--- src/rtl/cla_chain_ctrl.sv ---
// Nibble-serial sequencer around a 4-bit registered CLA: walks WIDTH-bit operands LSB nibble first.
// Optional two's-complement overflow output is enabled by defining CLA_CHAIN_OVF_EN.
//
// state | meaning
// IDLE  | waiting for start; adder drive holds last values
// EXEC  | nibble in flight; wcnt counts adder latency, then capture
// DONE  | one-cycle completion; start here is accepted back-to-back
module cla_chain_ctrl #(
  parameter int WIDTH   = 16,
  parameter int ADD_LAT = 1
) (
  input  logic             clk,
  input  logic             rst,
  input  logic             start,
  input  logic [WIDTH-1:0] op_a,
  input  logic [WIDTH-1:0] op_b,
  input  logic             cin,
  output logic             busy,
  output logic             done,
  output logic [WIDTH-1:0] sum,
  output logic             cout,
`ifdef CLA_CHAIN_OVF_EN
  output logic             ovf,
`endif
  output logic [3:0]       add_a,
  output logic [3:0]       add_b,
  output logic             add_cin,
  input  logic [3:0]       add_s,
  input  logic             add_cout
);

  localparam int N     = WIDTH / 4;
  localparam int IDX_W = (N > 1) ? $clog2(N) : 1;
  localparam int CNT_W = $clog2(ADD_LAT + 1);
  localparam logic [IDX_W-1:0] LAST_IDX = IDX_W'(N - 1);
  localparam logic [CNT_W-1:0] LAT_C    = CNT_W'(ADD_LAT);

  typedef enum logic [1:0] {S_IDLE, S_EXEC, S_DONE} state_t;

  state_t             state_q, state_d;
  logic [WIDTH-1:0]   a_q, a_d;
  logic [WIDTH-1:0]   b_q, b_d;
  logic [IDX_W-1:0]   idx_q, idx_d;
  logic [CNT_W-1:0]   wcnt_q, wcnt_d;
  logic [WIDTH-1:0]   work_q, work_d;
  logic [WIDTH-1:0]   sum_q, sum_d;
  logic               cout_q, cout_d;
  logic               busy_q, busy_d;
  logic               done_q, done_d;
  logic [3:0]         add_a_q, add_a_d;
  logic [3:0]         add_b_q, add_b_d;
  logic               add_cin_q, add_cin_d;
  logic               ovf_q, ovf_d;
  logic [WIDTH-1:0]   merged;
  logic [IDX_W-1:0]   nxt_idx;

  always_comb begin
    state_d   = state_q;
    a_d       = a_q;
    b_d       = b_q;
    idx_d     = idx_q;
    wcnt_d    = wcnt_q;
    work_d    = work_q;
    sum_d     = sum_q;
    cout_d    = cout_q;
    busy_d    = busy_q;
    done_d    = 1'b0;
    add_a_d   = add_a_q;
    add_b_d   = add_b_q;
    add_cin_d = add_cin_q;
    ovf_d     = ovf_q;

    // Work value with the nibble currently leaving the adder merged in.
    merged = work_q;
    merged[4*int'(idx_q) +: 4] = add_s;
    nxt_idx = idx_q + IDX_W'(1);

    case (state_q)
      S_IDLE, S_DONE: begin
        state_d = S_IDLE;
        if (start) begin
          a_d       = op_a;
          b_d       = op_b;
          idx_d     = '0;
          wcnt_d    = '0;
          work_d    = '0;
          add_a_d   = op_a[3:0];
          add_b_d   = op_b[3:0];
          add_cin_d = cin;
          busy_d    = 1'b1;
          state_d   = S_EXEC;
        end
      end
      S_EXEC: begin
        if (wcnt_q < LAT_C) begin
          wcnt_d = wcnt_q + CNT_W'(1);
        end else begin
          work_d = merged;
          if (idx_q == LAST_IDX) begin
            sum_d   = merged;
            cout_d  = add_cout;
            ovf_d   = (a_q[WIDTH-1] == b_q[WIDTH-1]) && (merged[WIDTH-1] != a_q[WIDTH-1]);
            busy_d  = 1'b0;
            done_d  = 1'b1;
            state_d = S_DONE;
          end else begin
            idx_d     = nxt_idx;
            wcnt_d    = '0;
            add_a_d   = a_q[4*int'(nxt_idx) +: 4];
            add_b_d   = b_q[4*int'(nxt_idx) +: 4];
            add_cin_d = add_cout;
          end
        end
      end
      default: state_d = S_IDLE;
    endcase
  end

  always_ff @(posedge clk or posedge rst) begin
    if (rst) begin
      state_q   <= S_IDLE;
      a_q       <= '0;
      b_q       <= '0;
      idx_q     <= '0;
      wcnt_q    <= '0;
      work_q    <= '0;
      sum_q     <= '0;
      cout_q    <= 1'b0;
      busy_q    <= 1'b0;
      done_q    <= 1'b0;
      add_a_q   <= '0;
      add_b_q   <= '0;
      add_cin_q <= 1'b0;
      ovf_q     <= 1'b0;
    end else begin
      state_q   <= state_d;
      a_q       <= a_d;
      b_q       <= b_d;
      idx_q     <= idx_d;
      wcnt_q    <= wcnt_d;
      work_q    <= work_d;
      sum_q     <= sum_d;
      cout_q    <= cout_d;
      busy_q    <= busy_d;
      done_q    <= done_d;
      add_a_q   <= add_a_d;
      add_b_q   <= add_b_d;
      add_cin_q <= add_cin_d;
      ovf_q     <= ovf_d;
    end
  end

  assign busy    = busy_q;
  assign done    = done_q;
  assign sum     = sum_q;
  assign cout    = cout_q;
  assign add_a   = add_a_q;
  assign add_b   = add_b_q;
  assign add_cin = add_cin_q;

`ifdef CLA_CHAIN_OVF_EN
  assign ovf = ovf_q;
`else
  logic unused_ovf;
  assign unused_ovf = ovf_q;
`endif

endmodule

--- config.mk ---
export PLATFORM = ihp-sg13g2
export DESIGN_NAME = cla_chain_ctrl
export DESIGN_NICKNAME = d
export VERILOG_FILES = /design/src/rtl/cla_chain_ctrl.sv
export SDC_FILE = /design/constraint.sdc
export NUM_CORES = 1
export LEC_CHECK = 0
export ABC_AREA = 1
export BUFFER_PORTS_ARGS = -buffer_cell sg13g2_buf_4
export CAP_MARGIN = 20
export CORE_UTILIZATION = 33
export CTS_CLUSTER_SIZE = 5
export DETAILED_ROUTE_END_ITERATION = 12
export GPL_TIMING_DRIVEN = 0
export SYNTH_ARGS = -nofsm -noshare
export SYNTH_HDL_FRONTEND = slang
export SYNTH_SLANG_ARGS = --single-unit
--- constraint.sdc ---
create_clock -name clk -period 5.3 [get_ports clk]
set_input_delay 1.06 -clock clk [delete_from_list [all_inputs] [get_ports clk]]
set_output_delay 1.06 -clock clk [all_outputs]
set_load 0.05 [all_outputs]
--- ihp-sg13g2_excerpts/config.mk ---
# From ihp-sg13g2/config.mk (excerpt)
# A value set with ?= is a default, which the design's own settings replace.
export DONT_USE_CELLS += \
sg13g2_lgcp_1 \
sg13g2_sighold \
sg13g2_slgcp_1 \
sg13g2_dfrbp_2
export MIN_ROUTING_LAYER    ?= Metal2
export MAX_ROUTING_LAYER    ?= Metal5
--- ihp-sg13g2_excerpts/tech.lef ---
# From ihp-sg13g2/lef/sg13g2_tech.lef (excerpt)
LAYER Metal1
  TYPE ROUTING ;
  DIRECTION HORIZONTAL ;
  PITCH 0.42 ;
  WIDTH 0.16 ;
END Metal1
LAYER Metal2
  TYPE ROUTING ;
  DIRECTION VERTICAL ;
  PITCH 0.48 ;
  WIDTH 0.20 ;
END Metal2
LAYER Metal3
  TYPE ROUTING ;
  DIRECTION HORIZONTAL ;
  PITCH 0.42 ;
  WIDTH 0.20 ;
END Metal3
LAYER Metal4
  TYPE ROUTING ;
  DIRECTION VERTICAL ;
  PITCH 0.48 ;
  WIDTH 0.20 ;
END Metal4
LAYER Metal5
  TYPE ROUTING ;
  DIRECTION HORIZONTAL ;
  PITCH 0.42 ;
  WIDTH 0.20 ;
END Metal5
# From ihp-sg13g2/lef/sg13g2_stdcell.lef (excerpt)
SITE CoreSite
  CLASS CORE ;
  SIZE 0.48 BY 3.78 ;
END CoreSite
--- ihp-sg13g2_excerpts/setRC.tcl ---
# From ihp-sg13g2/setRC.tcl (excerpt)
# Resistance in kohm and capacitance in pF, per um of wire. Final timing uses extracted values instead.
set_layer_rc -layer Metal2 -resistance 2.53519E-03 -capacitance 1.69121E-04
set_layer_rc -layer Metal3 -resistance 1.54329E-03 -capacitance 1.82832E-04
set_layer_rc -layer Metal4 -resistance 6.31424E-04 -capacitance 1.66454E-04
set_layer_rc -layer Metal5 -resistance 6.84051E-04 -capacitance 8.57431E-05
set_wire_rc -signal -resistance 2.07259E-03 -capacitance 1.73072E-04
set_wire_rc -clock -resistance 2.48603E-03 -capacitance 1.44812E-04
--- ihp-sg13g2_excerpts/cells.lib ---
/* Excerpt of the cell library that the flow read, with its values unchanged. Cells: for some kinds
   of gate, the type with the most instances after synthesis of the first run. It also covers part
   of the worst setup path after synthesis of the first run. Delay tables are given for some arcs of
   that path, cut to the rows and columns near its slews and loads. Of an arc's conditions, only
   those that set its delay on the path are kept. Everything else is left out. */
/* ihp-sg13g2/lib/sg13g2_stdcell_typ_1p20V_25C.lib */
library (sg13g2_stdcell_typ_1p20V_25C) {
  delay_model : table_lookup;
  capacitive_load_unit (1,pf);
  leakage_power_unit : "1pW";
  time_unit : "1ns";
  voltage_unit : "1V";
  nom_temperature : 25;
  nom_voltage : 1.2;
  operating_conditions (sg13g2_stdcell_typ_1p20V_25C) {
    process : 1;
    temperature : 25;
    voltage : 1.2;
  }
  lu_table_template (TIMING_DELAY_7x7ds1) {
    variable_1 : input_net_transition;
    variable_2 : total_output_net_capacitance;
  }
  cell (sg13g2_buf_2) {
    area : 9.072;
    pin (X) {
      direction : "output";
      function : "A";
      timing () {
        related_pin : "A";
        timing_sense : positive_unate;
        timing_type : combinational;
        cell_rise (TIMING_DELAY_7x7ds1) {
          index_1 ("0.0186, 0.0966");
          index_2 ("0.001, 0.0468, 0.078");
          values ( \
            "0.0560683, 0.126202, 0.169967", \
            "0.0935084, 0.164723, 0.20844" \
          );
        }
      }
    }
    pin (A) {
      direction : "input";
      capacitance : 0.00261926;
      rise_capacitance : 0.002663;
      fall_capacitance : 0.00257552;
    }
  }
  cell (sg13g2_dfrbpq_1) {
    area : 48.9888;
    cell_leakage_power : 510.516;
    pin (Q) {
      direction : "output";
      function : "IQ";
    }
    pin (CLK) {
      direction : "input";
      capacitance : 0.00276968;
      rise_capacitance : 0.00296935;
      fall_capacitance : 0.00253673;
    }
    pin (D) {
      direction : "input";
      capacitance : 0.00141962;
      rise_capacitance : 0.00140953;
      fall_capacitance : 0.00142972;
    }
    pin (RESET_B) {
      direction : "input";
      capacitance : 0.00508666;
      rise_capacitance : 0.00509659;
      fall_capacitance : 0.00507838;
    }
    ff (IQ,IQN) {
      clear : "RESET_B'";
      clocked_on : "CLK";
      next_state : "D";
    }
  }
  cell (sg13g2_mux2_1) {
    area : 18.144;
    pin (X) {
      direction : "output";
      function : "(!S*A0)+(S*A1)";
      timing () {
        related_pin : "S";
        timing_sense : negative_unate;
        timing_type : combinational;
        when : "(A0 * !A1)";
        cell_fall (TIMING_DELAY_7x7ds1) {
          index_1 ("0.0966, 0.174");
          index_2 ("0.001, 0.0234, 0.039");
          values ( \
            "0.171992, 0.237997, 0.274246", \
            "0.193266, 0.259153, 0.295551" \
          );
        }
      }
    }
    pin (A0) {
      direction : "input";
      capacitance : 0.00278055;
      rise_capacitance : 0.00282301;
      fall_capacitance : 0.00273808;
    }
    pin (A1) {
      direction : "input";
      capacitance : 0.00288461;
      rise_capacitance : 0.0029269;
      fall_capacitance : 0.00284232;
    }
    pin (S) {
      direction : "input";
      capacitance : 0.00505031;
      rise_capacitance : 0.00509659;
      fall_capacitance : 0.00500403;
    }
  }
  cell (sg13g2_nand2_1) {
    area : 7.2576;
    cell_leakage_power : 81.2456;
    pin (Y) {
      direction : "output";
      function : "!(A*B)";
      timing () {
        related_pin : "B";
        timing_sense : negative_unate;
        timing_type : combinational;
        cell_rise (TIMING_DELAY_7x7ds1) {
          index_1 ("0.0186, 0.0966, 0.174");
          index_2 ("0.001, 0.0234, 0.039");
          values ( \
            "0.0264791, 0.090237, 0.133536", \
            "0.0522366, 0.133473, 0.178013", \
            "0.0659379, 0.1681, 0.217453" \
          );
        }
      }
    }
    pin (A) {
      direction : "input";
      capacitance : 0.00288593;
      rise_capacitance : 0.00292764;
      fall_capacitance : 0.00284422;
    }
    pin (B) {
      direction : "input";
      capacitance : 0.00297812;
      rise_capacitance : 0.00309603;
      fall_capacitance : 0.0028602;
    }
  }
  cell (sg13g2_o21ai_1) {
    area : 9.072;
    cell_leakage_power : 126.64;
    pin (Y) {
      direction : "output";
      function : "!((A1+A2)*B1)";
    }
    pin (A1) {
      direction : "input";
      capacitance : 0.00337155;
      rise_capacitance : 0.00346418;
      fall_capacitance : 0.00327892;
    }
    pin (A2) {
      direction : "input";
      capacitance : 0.0033406;
      rise_capacitance : 0.00352754;
      fall_capacitance : 0.00315366;
    }
    pin (B1) {
      direction : "input";
      capacitance : 0.00320963;
      rise_capacitance : 0.00329962;
      fall_capacitance : 0.00311964;
    }
  }
}
# Yosys cells after proc, flatten, opt, wreduce, memory -nomap -nowiden

Index checks and enable logic that the tools add are counted.

Register bits after elaboration: 81
Word-level logic and storage cells: 75
Input port bits: 41
Output and inout bits: 28

Shift-type cells: 4
$add $sub $neg: 3
Bitwise gates (word level): 1
Reductions and logical operators: 10
Equal/unequal tests: 8
Multiplexer cells: 35
Magnitude comparators: 1

Operator list:

| operator                                                                 | number |
|---|---|
| 4-bit negation with 33-bit output                                        | 1 |
| 4-bit by 33-bit variable shift with 16-bit output (first input constant) | 1 |
| 4-bit by 33-bit indexed part select with 16-bit output                   | 1 |
| 16-bit 2-to-1 mux                                                        | 2 |
| 16-bit case mux with 2 select lines                                      | 1 |
| 16-bit by 5-bit indexed part select with 4-bit output                    | 2 |
| 4-bit 2-to-1 mux                                                         | 6 |
| 16-bit bitwise mux                                                       | 1 |
| 4-bit case mux with 2 select lines                                       | 2 |
| 1-bit 2-to-1 mux                                                         | 13 |
| 2-bit 2-to-1 mux                                                         | 5 |
| 3-bit AND reduction                                                      | 3 |
| 2-bit inequality test (second input constant)                            | 4 |
| 2-bit case mux with 2 select lines                                       | 2 |
| 4-bit AND reduction                                                      | 2 |
| 1-bit case mux with 2 select lines                                       | 3 |
| 2-bit == test (second input constant)                                    | 2 |
| 2-bit AND reduction                                                      | 2 |
| 3-bit inequality test (second input constant)                            | 1 |
| 2-bit by 1-bit adder with 2-bit output (second input constant)           | 1 |
| 2-bit by 1-bit == test with 1-bit output (second input constant)         | 1 |
| 2-bit zero test                                                          | 1 |
| 2-bit nonzero test                                                       | 1 |
| 2-bit OR reduction                                                       | 1 |
| other kinds (3)                                                          | 3 |

# Logic depth before layout (Yosys ltp)

Gate-level depths: netlist of the first run.

Depth in word-level cells: 5
Gate-level depth with buffers: 9

# Worst setup path after synthesis of the first run

OpenSTA, ideal clock, no wires.

Path type: input to register
Start point: in start
End point: reg a_q[12]
Data required time: 5.178 ns
Arrival: 1.576 ns
Buffers on the path: 2
Setup time: 0.122 ns
Cell stages on the path: 4
Setup slack: 3.602 ns
Cells stage by stage: nand2_1 -> buf_2 -> buf_2 -> mux2_1

Word-level cells in the longest chain between the ends: 1

RTL lines:

| what                                 | RTL line | source |
|---|---|---|
| start: declaration                   | 14       | `input logic start,` |
| 2-bit AND reduction (no source line) | n/a      |  |
| end signal: assignment               | 122      | `a_q <= '0;` |
| end signal: assignment               | 137      | `a_q <= a_d;` |
| end: declaration                     | 41       | `logic [WIDTH-1:0] a_q, a_d;` |

Every way passes these cells.
A chain may end at the register's enable or synchronous reset.

# Use of the excerpt's cells after synthesis of the first run

Cells by type:

| cell                          | number | area (µm²) |
|---|---|---|
| nand2_1                       | 100    | 725.8 |
| dfrbpq_1                      | 77     | 3,772.1 |
| o21ai_1                       | 42     | 381.0 |
| mux2_1                        | 30     | 544.3 |
| buf_2                         | 6      | 54.4 |
| types not in the excerpt (13) | 117    | 958.0 |
| all cells                     | 372    | 6,435.7 |

# Slew, load and delay along the worst setup path after synthesis of the first run

OpenSTA, ideal clock, no wires.

Path type: input to register
Arrival at the input port: 1.0600 ns

Arc by arc:

| cell    | timing arc | edge in and out | input transition (ns) | load capacitance (pF) | arc delay (ns) |
|---|---|---|---|---|---|
| nand2_1 | B->Y       | fall->rise      | 0.0000                | 0.0086                | 0.0406 |
| buf_2   | A->X       | rise->rise      | 0.0450                | 0.0405                | 0.1295 |
| buf_2   | A->X       | rise->rise      | 0.0921                | 0.0510                | 0.1683 |
| mux2_1  | S->X       | rise->fall      | 0.1128                | 0.0014                | 0.1777 |

Arrival: 1.5762 ns
Data required time: 5.1783 ns
Setup slack: 3.6021 ns

==> summary.md, run 1 <==
### Final layout
• **final core area utilization** 0.444
• **filler cell count** 1142
• **flip-flop and latch area** 3770 um^2
• **Final #Nets** 531
• **most frequent cells in the layout** sg13g2_nand2_1 (100), sg13g2_dfrbpq_1 (77), sg13g2_buf_4 (68)
• **most common cell after layout, fill and taps aside** sg13g2_nand2_1
• **Final Non-Filler Cells** 491
• **synth-to-layout area growth** 30.7%
• **fraction of final layout cells sized beyond drive strength 1** 0.210
• **area taken by multi-input logic gates** 2260 um^2
• **count of inserted antenna diode cells** 0

### Critical path
• **Setup crit start kind** primary input
• **Worst EP required** 5410 ps
• **crit path from** rst
• **critical path peak fanout** 8
• **Setup crit end kind** async pin
• **startpoint of the worst register-to-register path** idx_q[0]
• **arrival time reported for the critical path endpoint** 2060 ps
• **Crit Path Class** in -> async

### Global route
• **first-pass GRT wire length** 20.4 mm
• **vias in the first global route** 3041
• **total congestion overflow after global routing** 0
• **pin count of the biggest net entering global routing** 17
• **GRT Overall Usage** 0.0607
• **antenna violations before repair** 0

### Placed design
• **final weighted congestion of routability-driven global placement** 0.508
• **placed cells** 471
• **worst-case setup slack after placement** 3040 ps
• **HPWL after detailed placement** 10.3 mm
• **number of I/O port buffers** 68

### Clock network
• **CTS tree** built
• **buffer cell driving the clock tree root** sg13g2_buf_8
• **Max Root-Sink Buffers** 2
• **source-to-sink clock delay at the later pin of the worst-skew pair** 290 ps
• **number of instances resized during post-cts repair** 0
• **setup bufs post-CTS** 0
• **H-tree depth reported by CTS** 4
• **Clock Pin Slew Worst Setup and Hold Paths** 30 ps
• **number of buffers created by CTS** 17
• **hold-fix buffers at CTS** 0
• **clock net sink count** 77

### Route
• **final wirelength** 13.0 mm
• **DR iter-0 viols** 140
• **total Metal4 wirelength after detailed routing** 262 um
• **Metal2 Wirelength** 6.64 mm
• **Detail Route Metal3 WL** 6.12 mm
• **wire length per cell** 26.5 um
• **Antenna Nets Post-Route** 0
• **detailed-routing iteration count for the pre-antenna-repair pass** 4
• **detail-routed via count per cell** 5.61
• **number of vias in the routed layout** 2754
• **DRC viols** 0

### Timing
• **slew at the pin closest to its max-slew limit** 267 ps
• **worst clock skew** 5.66 ps
• **part of the cycle the worst path needs** 0.368
• **peak clock frequency supported by timing** 0.512 GHz
• **final setup vio count** 0
• **worst setup slack after layout** 3350 ps
• **Slew headroom** 0.893
• **number of max-fanout violations in the final report** 1
• **RSZ-0062 raised after global routing** no
• **Final Hold Viols** 0
• **number of max-slew violations in the final report** 0
• **minimum period implied by the final worst setup slack** 1950 ps
• **sum of negative setup slack** 0 ps

### Floorplanning
• **floorplan die width** 175 um
• **Die Y-Extent** 175 um
• **number of ports placed on the die boundary** 69
• **Core Area** 18900 um^2
• **tap cells** 0
• **effective utilization at floorplan** 0.340
• **row count** 36
• **Die Outline Area** 30500 um^2

### Power and ir drop
• **power density over the cells** 322 nW/um^2
• **power dissipated by switching net loads** 765 uW
• **maximum resistive drop on vdd** 10.1 mV
• **total leakage power** 719 nW
• **clock network fraction of total power** 0.236
• **Pint** 1.94 mW
• **sw frac** 0.283
• **Final Total Pwr** 2.71 mW
• **portion of total power attributed to sequential cells** 0.456
• **combinational power share** 0.307

### Logic synthesis
• **summed instance area of the synthesized netlist** 6440 um^2
• **count of yosys warnings during synthesis** 1
• **Post-Synthesis Mean Instance Area** 17.3 um^2
• **fraction of the yosys area taken by sequential cells** 0.586
• **number of instances in the synthesized netlist** 372
• **register bit count reported by yosys** 77
• **total nets after synthesis** 413
• **unique cell type count in the Yosys netlist** 18

### Job
• **Max Cap Viol** 0

### Outcome
• **run status** finished, violations left
• **violated checks** fanout limit

### Hold path
• **Hold Crit Start** b_q[1]
• **Hold/Removal Path Class** reg -> reg

-- worst max-delay path: stages --
cell          delay, ps
sg13g2_buf_4         60
sg13g2_inv_1         30
sg13g2_buf_1        120
sg13g2_buf_1        230
sg13g2_buf_1        280
sg13g2_buf_1        280
-- per-stage QoR --
stage               area, um^2  hold slack [ps]
finish                    8410              294
detailed placement        7650              283
global route              8410              304
floorplan                 6440              266
global placement          7420              276
CTS                       8410              291
-- power groups by stage --
stage	combinational (mW)	clock [mW]	sequential, mW
after global routing	0.921	0.674	1.26
final	0.831	0.640	1.23
after global placement	0.790	0	1.24
after CTS	0.842	0.649	1.24
after detailed placement	0.836	0	1.24
after floorplan	0.409	0	1.37
-- cell type report --
cell class | count | share of cell area
Clock buffer | 17 | 0.0891
Sequential cell | 77 | 0.448
Multi-Input combinational cell | 236 | 0.269
Timing Repair Buffer | 99 | 0.144
Inverter | 42 | 0.0278
Buffer | 17 | 0.0198
Clock inverter | 3 | 0.00194
-- synth_stat cells, drive strengths merged --
cell type | n | area [um^2]
nor2b | 16 | 145
nand2b | 2 | 18.1
nand3 | 13 | 118
inv | 42 | 234
o21ai | 42 | 381
buf | 17 | 167
a21oi | 11 | 99.8
nor2 | 14 | 109
nor3 | 1 | 9.07
dfrbpq | 77 | 3770
nand2 | 103 | 758
mux2 | 34 | 624
-- cell families after synthesis --
family                 count (synthesis)  share of synthesized area
DFF                                   77                      0.586
and+or+nand+nor                      149                      0.180
muxes                                 34                     0.0970
AOI/OAI and AO/OA                     53                     0.0747
buffers and inverters                 59                     0.0623
-- final timing paths --
| path | to | slack [ps] | depth (start not counted) |
|---|---|---|---|
| max in group clk | b_q[4] | 3370 | 7 |
| worst max-delay path | add_b[3] | 3350 | 6 |
| worst max register to register | sum[6] | 3940 | 5 |
| worst min-delay path | b_q[1] | 290 | 2 |
| worst min register to register | b_q[1] | 290 | 2 |
| min in group asynchronous | work_q[6] | 1250 | 4 |
-- registers in the layout, summed over array words and instances, names as in the netlist --
name / flops
busy: 1
a_q: 16
done: 1
sum: 16
idx_q: 2
work_q: 12
add_a: 4
cout: 1
add_b: 4
wcnt_q: 1
add_cin: 1
state_q: 2
b_q: 16
-- metal layers --
metal   part of all wire  GRT usage
Metal4             0.020          0
Metal5                 0          0
Metal2              0.51      0.146
Metal3              0.47      0.102
Power figures use the tool's default switching activity.
==> run 2, diff against run 1 <==
Clock period 5.3 ns to 1.9 ns, I/O delays scaled along.
==> run 2 against run 1 <==
The run still ends with fanout limit unresolved. Cell count up 0.20%. Sequential power grew to 2.8 times the previous value. Power rose to 2.8 times the previous value. Worst hold slack lost 27 ps. Combinational power grew to 2.8 times the previous value. Clock skew is 2.7 ps lower. Critical path type is now reg -> reg. Critical endpoint is now sum[2]. Largest power group unchanged.
==> summary.md, run 2 (same netlist as run 1, synthesis figures left out) <==
### Floorplanning
• **row count** 36
• **Die Outline Area** 30500 um^2
• **Die Y-Extent** 175 um
• **tap cells** 0
• **number of ports placed on the die boundary** 69
• **floorplan die width** 175 um
• **Core Area** 18900 um^2
• **effective utilization at floorplan** 0.340

### Power and ir drop
• **maximum resistive drop on vdd** 10.6 mV
• **power density over the cells** 897 nW/um^2
• **total leakage power** 721 nW

### Route
• **detail-routed via count per cell** 5.61
• **number of vias in the routed layout** 2762
• **DRC viols** 0
• **Antenna Nets Post-Route** 0
• **detailed-routing iteration count for the pre-antenna-repair pass** 4
• **wire length per cell** 26.7 um
• **final wirelength** 13.1 mm
• **DR iter-0 viols** 138

### Critical path
• **critical path peak fanout** 8
• **Setup crit start kind** flip-flop
• **Setup crit end kind** flip-flop
• **arrival time reported for the critical path endpoint** 1550 ps
• **Crit Path Class** reg -> reg
• **Worst EP required** 2070 ps

### Clock network
• **source-to-sink clock delay at the later pin of the worst-skew pair** 290 ps
• **number of buffers created by CTS** 17
• **H-tree depth reported by CTS** 4
• **hold-fix buffers at CTS** 0
• **clock net sink count** 77
• **Clock Pin Slew Worst Setup and Hold Paths** 30 ps
• **number of instances resized during post-cts repair** 0
• **CTS tree** built
• **setup bufs post-CTS** 0
• **buffer cell driving the clock tree root** sg13g2_buf_8
• **Max Root-Sink Buffers** 2

### Global route
• **total congestion overflow after global routing** 0
• **GRT Overall Usage** 0.0611
• **antenna violations before repair** 0
• **first-pass GRT wire length** 20.6 mm
• **vias in the first global route** 3050
• **pin count of the biggest net entering global routing** 17

### Timing
• **final-layout worst hold slack** 267 ps
• **peak clock frequency supported by timing** 0.727 GHz
• **Final Hold Viols** 0
• **sum of negative setup slack** 0 ps
• **number of max-slew violations in the final report** 0
• **number of max-fanout violations in the final report** 1
• **worst clock skew** 3.00 ps
• **RSZ-0062 raised after global routing** no
• **Slew headroom** 0.894
• **minimum period implied by the final worst setup slack** 1370 ps
• **slew at the pin closest to its max-slew limit** 266 ps
• **final setup vio count** 0
• **part of the cycle the worst path needs** 0.724

### Final layout
• **synth-to-layout area growth** 30.9%
• **fraction of final layout cells sized beyond drive strength 1** 0.211
• **cell area after layout** 8420 um^2
• **count of inserted antenna diode cells** 0
• **Final #Nets** 532
• **most common cell after layout, fill and taps aside** sg13g2_nand2_1
• **most frequent cells in the layout** sg13g2_nand2_1 (100), sg13g2_dfrbpq_1 (77), sg13g2_buf_4 (68)

### Outcome
• **run status** finished, violations left
• **violated checks** fanout limit

### Placed design
• **final weighted congestion of routability-driven global placement** 0.508
• **HPWL after detailed placement** 10.4 mm
• **total placed instance area** 7660 um^2
• **number of I/O port buffers** 68

### Job
• **Max Cap Viol** 0

### Hold path
• **Hold/Removal Path Class** in -> reg

[run 2: changes by cell type in the layout (fill, tap and decap cells not counted)]
cell	before	now
sg13g2_inv_1	44	43
sg13g2_buf_1	40	41
sg13g2_inv_2	0	1
[run 2: final timing paths]
kind	cells after the start	startpoint	end	slack, ps
max	5	idx_q[0]	sum[2]	530
min	3	add_s[0]	sum[12]	270
max reg2reg	5	idx_q[0]	sum[2]	530
min reg2reg	2	add_b[3]	add_b[3]	290
max in group asynchronous	5	rst	work_q[11]	890
min in group asynchronous	4	rst	work_q[6]	560
[run 2: power breakdown]
part | switching, mW | internal [mW]
combinational | 1.37 | 0.950
sequential | 0.250 | 3.20
clock | 0.529 | 1.26
total | 2.15 | 5.41
[run 2: metal layers]
metal / routed length (um) / GRT usage
Metal2: 6870 / 0.147
Metal3: 6000 / 0.101
Metal4: 259 / 0.00178
Metal5: 0 / 0
[run 2: cell type report]
cell class	count	area [um^2]
buffer	17	167
clock inverter	3	16.3
sequential	77	3770
timing repair buffer	100	1220
multi-input combinational	236	2260
inverter	42	236
clock buffer	17	749
fill	1130	10500
[run 2: stage by stage]
step	cells	total power, mW	utilization	setup slack [ps]
global placement	440	5.67	0.392	321
detailed placement	472	5.81	0.404	343
global route	492	7.96	0.445	426
finish	492	7.56	0.445	525
floorplan	372	4.95	-	643
CTS	492	7.62	0.445	515
[run 2: critical path, cell delays in order, from the launching register on]
cell and delay (ps):
sg13g2_dfrbpq_1 260, sg13g2_nand2_1 190, sg13g2_nor2_2 240, sg13g2_buf_8 140, sg13g2_buf_1 210, sg13g2_mux2_1 210
